[config.mk]
export PLATFORM = asap7
export DESIGN_NAME = keylock_core
export DESIGN_NICKNAME = d
export VERILOG_FILES = /design/src/rtl/keylock_core.sv
export SDC_FILE = /design/constraint.sdc
export NUM_CORES = 1
export LEC_CHECK = 0
export BUFFER_PORTS_ARGS = -buffer_cell BUFx2_ASAP7_75t_R
export CAP_MARGIN = 20
export CORE_MARGIN = 3
export CORE_UTILIZATION = 39
export CORNER = BC
export CTS_CLUSTER_DIAMETER = 40
export DETAILED_ROUTE_END_ITERATION = 10
export PLACE_DENSITY = 0.69
export SYNTH_ARGS = -nofsm -noshare
export SYNTH_HDL_FRONTEND = slang
export SYNTH_SLANG_ARGS = --single-unit
[constraint.sdc]
# times in ps, capacitances in fF
create_clock -name hwclk -period 270 [get_ports hwclk]
set_clock_uncertainty 20 [all_clocks]
set_input_delay 0 -clock hwclk [delete_from_list [all_inputs] [get_ports hwclk]]
set_output_delay 0 -clock hwclk [all_outputs]
set_load 2 [all_outputs]
[src/rtl/keylock_core.sv]
// keylock_core: keypad lock controller with user/master codes,
// code change, failed-attempt lockout and inactivity timeout.
//
// Ports:
//   hwclk, reset       - clock, synchronous active-high reset
//   key, key_valid     - debounced key code and its one-cycle strobe
//   locked, lockout    - lock state, high while locked out
//   prog_mode          - high while entering/confirming a new code
//   digit_count        - digits in entry buffer (DIGITS+1 = overlength)
//   success, error     - one-cycle result pulses
//   user_code          - current user code
module keylock_core #(
    parameter int                  DIGITS         = 6,
    parameter logic [4*DIGITS-1:0] MASTER_CODE    = 24'h555116,
    parameter logic [4*DIGITS-1:0] DEFAULT_UC     = 24'h666666,
    parameter int                  MAX_FAILS      = 3,
    parameter int                  LOCKOUT_CYCLES = 120000000,
    parameter int                  TIMEOUT_CYCLES = 60000000
) (
    input  logic                        hwclk,
    input  logic                        reset,
    input  logic [3:0]                  key,
    input  logic                        key_valid,
    output logic                        locked,
    output logic                        lockout,
    output logic                        prog_mode,
    output logic [$clog2(DIGITS+2)-1:0] digit_count,
    output logic                        success,
    output logic                        error,
    output logic [4*DIGITS-1:0]         user_code
);

    localparam int CW   = 4 * DIGITS;
    localparam int DCW  = $clog2(DIGITS + 2);
    localparam int TMAX = (LOCKOUT_CYCLES > TIMEOUT_CYCLES) ?
                          LOCKOUT_CYCLES : TIMEOUT_CYCLES;
    localparam int TW   = $clog2(TMAX + 1);
    localparam int FW   = $clog2(MAX_FAILS + 1);

    localparam logic [DCW-1:0] DC_FULL = DCW'(DIGITS);
    localparam logic [DCW-1:0] DC_OVER = DCW'(DIGITS + 1);
    localparam logic [TW-1:0]  T_LOCK  = TW'(LOCKOUT_CYCLES - 1);
    localparam logic [TW-1:0]  T_IDLE  = TW'(TIMEOUT_CYCLES - 1);
    localparam logic [FW-1:0]  F_LAST  = FW'(MAX_FAILS - 1);

    typedef enum logic [2:0] {
        S_IDLE,
        S_ENTRY,
        S_NEW,
        S_CONFIRM,
        S_LOCK
    } state_t;

    state_t          state;
    logic [CW-1:0]   entry_buf;
    logic [CW-1:0]   pending;
    logic [TW-1:0]   timer;
    logic [FW-1:0]   fail_cnt;

    logic is_dig;
    logic is_clr;
    logic is_ent;
    logic valid;

    assign is_dig = key_valid && (key <= 4'd9);
    assign is_clr = key_valid && (key == 4'hA);
    assign is_ent = key_valid && (key == 4'hB);
    assign valid  = (digit_count == DC_FULL);

    always_ff @(posedge hwclk) begin
        if (reset) begin
            state       <= S_IDLE;
            locked      <= 1'b0;
            lockout     <= 1'b0;
            prog_mode   <= 1'b0;
            success     <= 1'b0;
            error       <= 1'b0;
            digit_count <= '0;
            entry_buf   <= '0;
            pending     <= '0;
            timer       <= '0;
            fail_cnt    <= '0;
            user_code   <= DEFAULT_UC;
        end else begin
            success <= 1'b0;
            error   <= 1'b0;
            case (state)
                S_LOCK: begin
                    // Keys are dropped for the whole lockout window,
                    // including its final cycle.
                    entry_buf   <= '0;
                    digit_count <= '0;
                    if (timer == '0) begin
                        state   <= S_IDLE;
                        lockout <= 1'b0;
                    end else begin
                        timer <= timer - 1'b1;
                    end
                end
                default: begin
                    if (is_dig) begin
                        entry_buf <= {entry_buf[CW-5:0], key};
                        if (digit_count != DC_OVER)
                            digit_count <= digit_count + 1'b1;
                        timer <= '0;
                        if (state == S_IDLE)
                            state <= S_ENTRY;
                    end else if (is_clr) begin
                        entry_buf   <= '0;
                        digit_count <= '0;
                        timer       <= '0;
                        if (state == S_ENTRY)
                            state <= S_IDLE;
                    end else if (is_ent) begin
                        entry_buf   <= '0;
                        digit_count <= '0;
                        timer       <= '0;
                        case (state)
                            S_IDLE, S_ENTRY: begin
                                if (valid && entry_buf == MASTER_CODE) begin
                                    state     <= S_NEW;
                                    prog_mode <= 1'b1;
                                    fail_cnt  <= '0;
                                end else if (valid &&
                                             entry_buf == user_code) begin
                                    locked   <= ~locked;
                                    success  <= 1'b1;
                                    fail_cnt <= '0;
                                    state    <= S_IDLE;
                                end else begin
                                    error <= 1'b1;
                                    if (fail_cnt == F_LAST) begin
                                        state    <= S_LOCK;
                                        lockout  <= 1'b1;
                                        fail_cnt <= '0;
                                        timer    <= T_LOCK;
                                    end else begin
                                        fail_cnt <= fail_cnt + 1'b1;
                                        state    <= S_IDLE;
                                    end
                                end
                            end
                            S_NEW: begin
                                if (valid) begin
                                    pending <= entry_buf;
                                    state   <= S_CONFIRM;
                                end else begin
                                    error     <= 1'b1;
                                    prog_mode <= 1'b0;
                                    state     <= S_IDLE;
                                end
                            end
                            S_CONFIRM: begin
                                if (valid && entry_buf == pending) begin
                                    user_code <= pending;
                                    success   <= 1'b1;
                                end else begin
                                    error <= 1'b1;
                                end
                                prog_mode <= 1'b0;
                                state     <= S_IDLE;
                            end
                            default: ;
                        endcase
                    end else if (state != S_IDLE) begin
                        // Inactivity timer only runs while an entry
                        // or a code change is in progress.
                        if (timer == T_IDLE) begin
                            error       <= 1'b1;
                            entry_buf   <= '0;
                            digit_count <= '0;
                            pending     <= '0;
                            timer       <= '0;
                            prog_mode   <= 1'b0;
                            state       <= S_IDLE;
                        end else begin
                            timer <= timer + 1'b1;
                        end
                    end
                end
            endcase
        end
    end

endmodule
==> flow_summary.toml, run 1 <==
[pwr]
power_leakage_uw = 0.0900
ir_worst_vdd_uv = 4740
p_total_uw = 1570
seq_power_share = 0.434
pwr-share-comb = 0.307
p_sw_frac = 0.326
p_clk_frac = 0.259
powerDensity_nw_per_um2 = 12700
p_int_uw = 1060
switching_power_uw = 511

[critical_path]
cp_max_fo = 6
required_ps = 300
endpoint = "pending[23]"
startpoint_type = "flip-flop"
ff2ff_setup_slack_ps = 3
r2r_end = "pending[23]"
cp-end-kind = "flip-flop"
worstPathArrival_ps = 298
r2r_start = "timer[0]"
cp-startpoint = "timer[0]"
worstSetupPathType = "reg -> reg"
r2r.worst_path.cells = 9

[yosys]
synthesis.area_um2 = 106
synth_nets = 854
netlist_top_cells_area = "DFFHQNx1 31%, XOR2x2 5.3%, NAND2x1 5.3%"
synth_most_common_cell = "DFFHQNx1"
yosysWarnings = 1
synth_top_area_share = 0.309
synth_cells = 847
synth_common_cells = "112 x DFFHQNx1, 89 x INVx1, 66 x BUFx2, 64 x NAND2x1, 48 x AND2x2"
synthFlopType = "DFFHQNx1"
yosysTopAreaCell = "DFFHQNx1"
synth_seq_area_share = 0.309
ys_async_sr_fraction = 0
avgSynthCellArea_um2 = 0.125
ys_ff_latch = 112
synth.distinct_cells = 42

[clocking]
clk_pin_slew_worst_paths_ps = 25
clockBufferDepth = 2
cts.htree.levels = 3
clock-root-buffer = "BUFx4"
clock-sinks = 112
cts_buffers = 9
cts_tree = "built"
clkLatencyLatePin_ps = 53

[floorplan]
dieArea_um2 = 504
die_w_um = 22.5
core_um2 = 266
ios = 39
fp-row-count = 60
fp.dieH_um = 22.5
initial_core_util = 0.397

[layout]
final_cell_count_no_fill = 1111
diodes = 0
n_fill_cell = 1307
area_delta_synth_final_pct = 17.3
layout.nets = 994
final_cell_area_um2 = 124
drive_gt1_frac = 0.417

[sta]
layout_min_cycle_time_ps = 267
rsz0062_at_grt = "yes"
hold_viol_final = 0
tightest_slew_ps = 106
period_share = 0.990
slew-limit-headroom = 0.669
maxSlewViolCount = 0
max_freq_mhz = 3740
setup_viol = 0

[detailed_routing]
routed_wl_mm = 2.53
wl_m2_mm = 1.03
route.m4.wl_um = 217
drt_iter0_markers = 202
drt-pass1-iter-count = 4
dr_wl_m3_mm = 1.25
ant_nets = 0
vias_per_cell = 7.48
avgRoutedWirePerCell_um = 2.27
drc_errors = 0
vias = 8310

[grt]
grt_pass1_vias = 7316
grt_usage = 0.0579
grt_pass1_wl_mm = 3.85
gr-total-overflow = 0
grt_max_degree = 30

[place]
placedCellCount = 1052
port_buffers = 38
place_hpwl_mm = 1.84
gp_congestion = 0.596
place_area_um2 = 118

[run_status]
status = "completed"

[hold_path]
worstHoldPathType = "in -> reg"

[flow_run]
drv_cap = 0
## per-layer routing
| layer | vias to the layer above | track usage | part of all wire |
|---|---|---|---|
| M7 | - | 0 | 0 |
| M4 | 27 | 0.0138 | 0.086 |
| M5 | 0 | 0.00678 | 0.0099 |
| M3 | 474 | 0.118 | 0.49 |
| M1 | 3228 | - | - |
| M2 | 4581 | 0.140 | 0.41 |
| M6 | 0 | 0 | 0 |
## logic make-up after synthesis
| kind of cell | count (synthesis) | synth area share |
|---|---|---|
| AND/OR/NAND/NOR | 300 | 0.266 |
| flip-flops | 112 | 0.309 |
| XOR/XNOR | 50 | 0.0760 |
| AO/OA/AOI/OAI | 212 | 0.249 |
| buffers and inverters | 173 | 0.0992 |
## cell type report
type / instances / area (µm²) / area share
Clock inverter: 4 / 0.889 / 0.00718
Clock buffer: 11 / 1.59 / 0.0128
Tap cell: 120 / 3.50 / 0.0283
Inverter: 89 / 3.89 / 0.0314
Sequential cell: 112 / 32.7 / 0.264
Multi-Input combinational cell: 562 / 62.5 / 0.505
Timing Repair Buffer: 213 / 18.8 / 0.152
## stage by stage
step                      TNS, ps  setup slack [ps]  hold WS [ps]   util
after floorplan             -47.8             -2.55         -5.18      -
after global placement          0             0.159          7.87  0.442
after detailed placement    -2.94             -1.78          8.06  0.442
after CTS                       0             0.991          1.15  0.459
after global routing        -11.5             -2.35          1.26  0.466
final                           0              2.68          3.44  0.466
## worst max-delay path, stage by stage, from the launching register on
cell and delay (ps):
DFFHQNx1 45, OR4x2 40, OR2x2 21, OR5x1 41
BUFx3 18, AO21x2 20, NOR2x2 15, BUFx6f 18
OA21x2 17, NOR2x1 7
## cells in the final DEF, fill, tap and decap left out, drive strengths merged, types with 5 or more instances in the layout
cell type / instances
BUF: 224
DFFHQN: 112
INV: 91
NAND2: 64
AND2: 48
OR3: 44
NOR2: 42
AO21: 42
OA21: 37
XOR2: 35
OAI22: 32
AND3: 25
OR4: 25
OA211: 24
AND4: 22
XNOR2: 15
AOI221: 15
AO221: 13
AOI21: 11
OAI21: 10
OR5: 9
OR2: 9
AND5: 7
AOI22: 7
AO32: 7
AO22: 5
## power groups by stage
stage          clock, µW  combinational [µW]  sequential (µW)
2_1_floorplan          0                 377              698
3_3_place_gp           0                 459              706
3_5_place_dp           0                 461              706
4_1_cts              408                 471              680
5_1_grt              423                 499              683
6_report             406                 482              681
## flip-flops by register name, indices dropped and copies added, names as in the netlist
signal / flops
digit_count: 3
pending: 24
state: 3
error: 1
entry_buf: 24
locked: 1
success: 1
prog_mode: 1
lockout: 1
fail_cnt: 2
timer: 27
user_code: 24
## worst min path at each step
| stage | end | cells after the start | startpoint | slack [ps] |
|---|---|---|---|---|
| floorplan | entry_buf[2] | 3 | key[2] | -5 |
| global placement | entry_buf[1] | 3 | key[3] | 8 |
| detailed placement | entry_buf[1] | 3 | key[3] | 8 |
| CTS | digit_count[1] | 7 | reset | 1 |
| global route | prog_mode | 6 | key[0] | 1 |
| finish | digit_count[1] | 7 | reset | 3 |
## what timing repair did
action,CTS,global route
setup endpoints to repair,1,54
endpoints found under the hold margin,65,0
gates cloned,0,3
setup buffers,1,14
pin swaps,0,8
resized for setup,0,14
hold buffers,26,0
(Power assumes the default switching activity.)
==> run 2: changes to the inputs <==
Settings changed: PLACE_DENSITY 0.69 to unset, SETUP_SLACK_MARGIN set to 5.0.
==> flow_summary.toml, run 2 (same netlist as run 1, synthesis figures left out) <==
[run_status]
status = "complete, but fails checks"
violations = "negative setup slack"

[floorplan]
core_um2 = 266
dieArea_um2 = 504
die_w_um = 22.5
fp.dieH_um = 22.5
fp-row-count = 60
initial_core_util = 0.397
ios = 39

[layout]
multi_input_area_um2 = 63.0
largest_register_ffs = 27
final_cell_count_no_fill = 1120
n_fill_cell = 1387
regMostFlops = "timer"
drive_gt1_frac = 0.433
layout.nets = 1002
fin_util = 0.473
regArea_um2 = 32.7
diodes = 0
layout_common_cells = "132 x BUFx3, 108 x DFFHQNx1, 89 x INVx1"
final_common_cell = "BUFx3"
area_delta_synth_final_pct = 19.1

[detailed_routing]
ant_nets = 0
route.m4.wl_um = 204
dr_wl_m3_mm = 1.33
avgRoutedWirePerCell_um = 2.37
routed_wl_mm = 2.65
vias = 8329
drc_errors = 0
wl_m2_mm = 1.08
drt-pass1-iter-count = 4
drt_iter0_markers = 191
vias_per_cell = 7.44

[critical_path]
ff2ff_setup_slack_ps = -2
worstSetupPathType = "reg -> reg"
cp_max_fo = 8
cp-end-kind = "flip-flop"
required_ps = 292
crit_chain = "OR4x1 -> OR3x1 -> OR5x1 -> AO211x2 -> BUFx3 -> OR3x1 -> OA21x2 -> NOR2x1"
r2r.worst_path.cells = 8
r2r_start = "timer[10]"
cpMaxStageDelayCell = "DFFHQNx2"
cp-startpoint = "timer[10]"
worstPathArrival_ps = 294
critPathBufInv = 1
critPathMaxStageDelay_ps = 52
path_delay_family = "simple AND/OR/NAND/NOR gates"
r2r_end = "pending[14]"
startpoint_type = "flip-flop"
cp_common_cell = "OR3x1"

[hold_path]
worstHoldPathType = "in -> reg"
hold_depth = 8
hold-path-endpoint = "entry_buf[0]"
min_from = "key[0]"

[pwr]
pwr-share-comb = 0.313
seq_power_share = 0.426
powerDensity_nw_per_um2 = 12700
p_clk_frac = 0.260
switching_power_uw = 538
p_int_uw = 1060
power_leakage_uw = 0.0932
ir_worst_vdd_uv = 9090
p_sw_frac = 0.338

[place]
port_buffers = 38
place_hpwl_mm = 1.88
placedCellCount = 1052
gp_congestion = 0.563

[sta]
hold_viol_final = 0
slew-limit-headroom = 0.645
layout_min_cycle_time_ps = 272
tightest_slew_ps = 113
period_share = 1.01
max_freq_mhz = 3680
rsz0062_at_grt = "yes"
final.setup.worst_slack_ps = -1.77
maxSlewViolCount = 0
setup_viol = 9

[clocking]
cts_tree = "built"
clockBufferDepth = 2
cts_buffers = 9
clock-root-buffer = "BUFx4"
clk_pin_slew_worst_paths_ps = 26
clock-sinks = 112
cts.htree.levels = 3
clkLatencyLatePin_ps = 54

[flow_run]
drv_cap = 0

[grt]
gr-total-overflow = 0
grt_max_degree = 37
grt_pass1_wl_mm = 3.95
grt_pass1_vias = 7321
grt_usage = 0.0603
==> run 2: timing repair <==
action	4_1_cts	5_1_grt
hold endpoints to repair	48	0
setup buffers	15	4
pin swaps	13	33
gates cloned	2	5
hold buffers	26	0
setup endpoints to repair	74	74
gates resized for setup	6	29
==> run 2: worst max-delay path by stage <==
stage	to	slack, ps	depth (start not counted)
final	pending[14]	-2	8
after global routing	user_code[3]	-5	9
after CTS	locked	0.05	8
after detailed placement	locked	-6	7
after global placement	locked	-6	7
after floorplan	pending[6]	-1	9
==> run 2: per-stage QoR <==
stage	worst slack (ps)	total power, µW	area [µm²]	setup TNS [ps]	hold slack [ps]
6_report	-1.77	1590	126	-7.14	2.28
5_1_grt	-4.75	1630	126	-69.6	1.46
4_1_cts	0.0544	1580	124	0	0.151
3_5_place_dp	-6.24	1170	118	-111	8.21
3_3_place_gp	-6.21	1170	118	-69.8	8.09
2_1_floorplan	-1.11	1080	106	-18.9	-5.18
==> run 2: tightest hold or removal path: stages <==
cell and delay [ps]:
BUFx2 11, BUFx2 13, BUFx2 14, INVx1 7
BUFx2 13, OAI22x1 6, BUFx3 11, AND2x2 12
==> run 2: final cells by class <==
type,count,share of cell area
inverters,89,0.0310
repair buffers,221,0.159
multi-input cells,562,0.501
clock buffers,10,0.0108
flip-flops and latches,112,0.260
clock inverters,6,0.0108
well taps,120,0.0278
==> run 2: metal layers <==
layer | part of all wire | vias up | GRT usage
M1 | - | 3245 | -
M2 | 0.41 | 4635 | 0.140
M3 | 0.50 | 407 | 0.125
M4 | 0.077 | 42 | 0.0142
M5 | 0.016 | 0 | 0.0104
M6 | 0 | 0 | 0
M7 | 0 | - | 0
==> run 2: power by group through the flow <==
stage | Sequential (µW) | Combinational (µW) | Clock (µW)
after floorplan | 698 | 378 | 0
after global placement | 707 | 459 | 0
after detailed placement | 707 | 459 | 0
after CTS | 679 | 483 | 417
after global routing | 682 | 518 | 433
final | 680 | 500 | 415
==> run 3: changes to the inputs <==
--- a/config.mk
+++ b/config.mk
@@ -13,4 +13,5 @@
 export CTS_CLUSTER_DIAMETER = 40
 export DETAILED_ROUTE_END_ITERATION = 10
+export MAX_ROUTING_LAYER = M5
 export SETUP_SLACK_MARGIN = 5.0
 export SYNTH_ARGS = -nofsm -noshare
==> constraint.sdc (replaced) <==
# times in ps, capacitances in fF
create_clock -name hwclk -period 270 [get_ports hwclk]
set_clock_uncertainty 20 [all_clocks]
set_input_delay 27 -clock hwclk [delete_from_list [all_inputs] [get_ports hwclk]]
set_output_delay 27 -clock hwclk [all_outputs]
set_load 2 [all_outputs]
==> flow_summary.toml, run 3 (same netlist as run 1, synthesis figures left out) <==
[run_status]
status = "completed"

[place]
port_buffers = 38
place_hpwl_mm = 1.91
gp_congestion = 0.620
place_area_um2 = 118

[floorplan]
die_w_um = 22.5
fp.dieH_um = 22.5
core_um2 = 266
fp-row-count = 60
ios = 39
initial_core_util = 0.397
dieArea_um2 = 504

[sta]
layout_min_cycle_time_ps = 269
fin_tns_setup_ps = 0
max_freq_mhz = 3720
hold_viol_final = 0
slew-limit-headroom = 0.653
tightest_slew_ps = 111
rsz0062_at_grt = "yes"
maxSlewViolCount = 0
period_share = 0.996
setup_viol = 0

[clocking]
clockBufferDepth = 2
clk_pin_slew_worst_paths_ps = 27
cts.htree.levels = 3
clkLatencyLatePin_ps = 55
clock-sinks = 112
clock-root-buffer = "BUFx4"
cts_buffers = 9
cts_tree = "built"

[critical_path]
r2r_start = "entry_buf[7]"
worstPathArrival_ps = 294
startpoint_type = "flip-flop"
worstSetupPathType = "reg -> reg"
cp-startpoint = "entry_buf[7]"
r2r.worst_path.cells = 8
cp-end-kind = "flip-flop"
required_ps = 295
cp_max_fo = 5

[grt]
grt_pass1_vias = 7279
grt_pass1_wl_mm = 3.91
grt_max_degree = 37
grt_usage = 0.0773
gr-total-overflow = 0

[layout]
area_delta_synth_final_pct = 17.8
multi_input_area_um2 = 62.9
layout_common_cells = "128 x BUFx3, 110 x DFFHQNx1, 89 x INVx1"
regMostFlops = "timer"
n_fill_cell = 1403
final_common_cell = "BUFx3"
largest_register_ffs = 27
final_cell_area_um2 = 124
regArea_um2 = 32.7
layout.nets = 991
drive_gt1_frac = 0.420
diodes = 0

[hold_path]
hold_depth = 5
min_from = "key[3]"
worstHoldPathType = "in -> reg"

[detailed_routing]
drt-pass1-iter-count = 4
drt_iter0_markers = 174
vias = 8245
vias_per_cell = 7.43
avgRoutedWirePerCell_um = 2.35
routed_wl_mm = 2.60
drc_errors = 0
ant_nets = 0

[pwr]
ir_worst_vdd_uv = 5200
powerDensity_nw_per_um2 = 12300
power_leakage_uw = 0.0924

[flow_run]
drv_cap = 0
[run 3: cell count changes in the layout (fill, tap and decap cells not counted), sizes merged]
cell,before,now
BUF,231,219
AOI21,11,12
CKINVDC,3,2
INV,92,93
[run 3: final cells by class]
| cell class | count | share of cell area |
|---|---|---|
| Tap cell | 120 | 0.0281 |
| Clock inverter | 6 | 0.00891 |
| Clock buffer | 10 | 0.00832 |
| Multi-Input combinational cell | 563 | 0.506 |
| Sequential cell | 112 | 0.263 |
| Inverter | 89 | 0.0313 |
| Timing Repair Buffer | 209 | 0.155 |
[run 3: what timing repair did]
action / 4_1_cts / 5_1_grt
setup buffers: 12 / 10
hold endpoints to repair: 16 / 2
pin swaps: 21 / 26
gates resized for setup: 8 / 11
setup endpoints to repair: 59 / 74
hold buffers: 11 / 3
gates cloned: 2 / 4
[run 3: stage by stage]
step / worst slack [ps] / total power (µW) / util / cells / hold slack, ps
6_report: 1.17 / 1530 / 0.468 / 1109 / 2.43
5_1_grt: -3.40 / 1570 / 0.468 / 1109 / 0.787
4_1_cts: 1.83 / 1520 / 0.461 / 1095 / 0.437
3_5_place_dp: -7.29 / 1170 / 0.444 / 1054 / 27.8
3_3_place_gp: -4.99 / 1170 / 0.444 / 1054 / 28.3
2_1_floorplan: -1.11 / 1080 / - / 847 / 21.8
[run 3: per-layer routing]
layer  vias up  wire, µm  track usage
M1        3225         -            -
M2        4533      1050        0.137
M3         432      1320        0.126
M4          55       197       0.0137
M5           0        37      0.00928
M6           0         0            -
M7           -         0            -
[run 3: worst paths after layout]
path	to	slack, ps
worst max-delay path	user_code[8]	1
worst min-delay path	entry_buf[1]	2
worst max register to register	user_code[8]	1
worst min register to register	user_code[1]	29
[run 3: critical path, stage by stage (launching register included)]
cell and delay [ps]:
DFFHQNx1 49, XOR2x2 22, OR5x1 38, OR3x1 22
OR4x1 29, OR3x2 32, BUFx6f 18, NAND2x1 8
OA211x2 20
[run 3: report_power, final]
| group | internal [µW] | switching, µW |
|---|---|---|
| registers | 658 | 21.8 |
| clock network | 114 | 251 |
| logic | 234 | 254 |
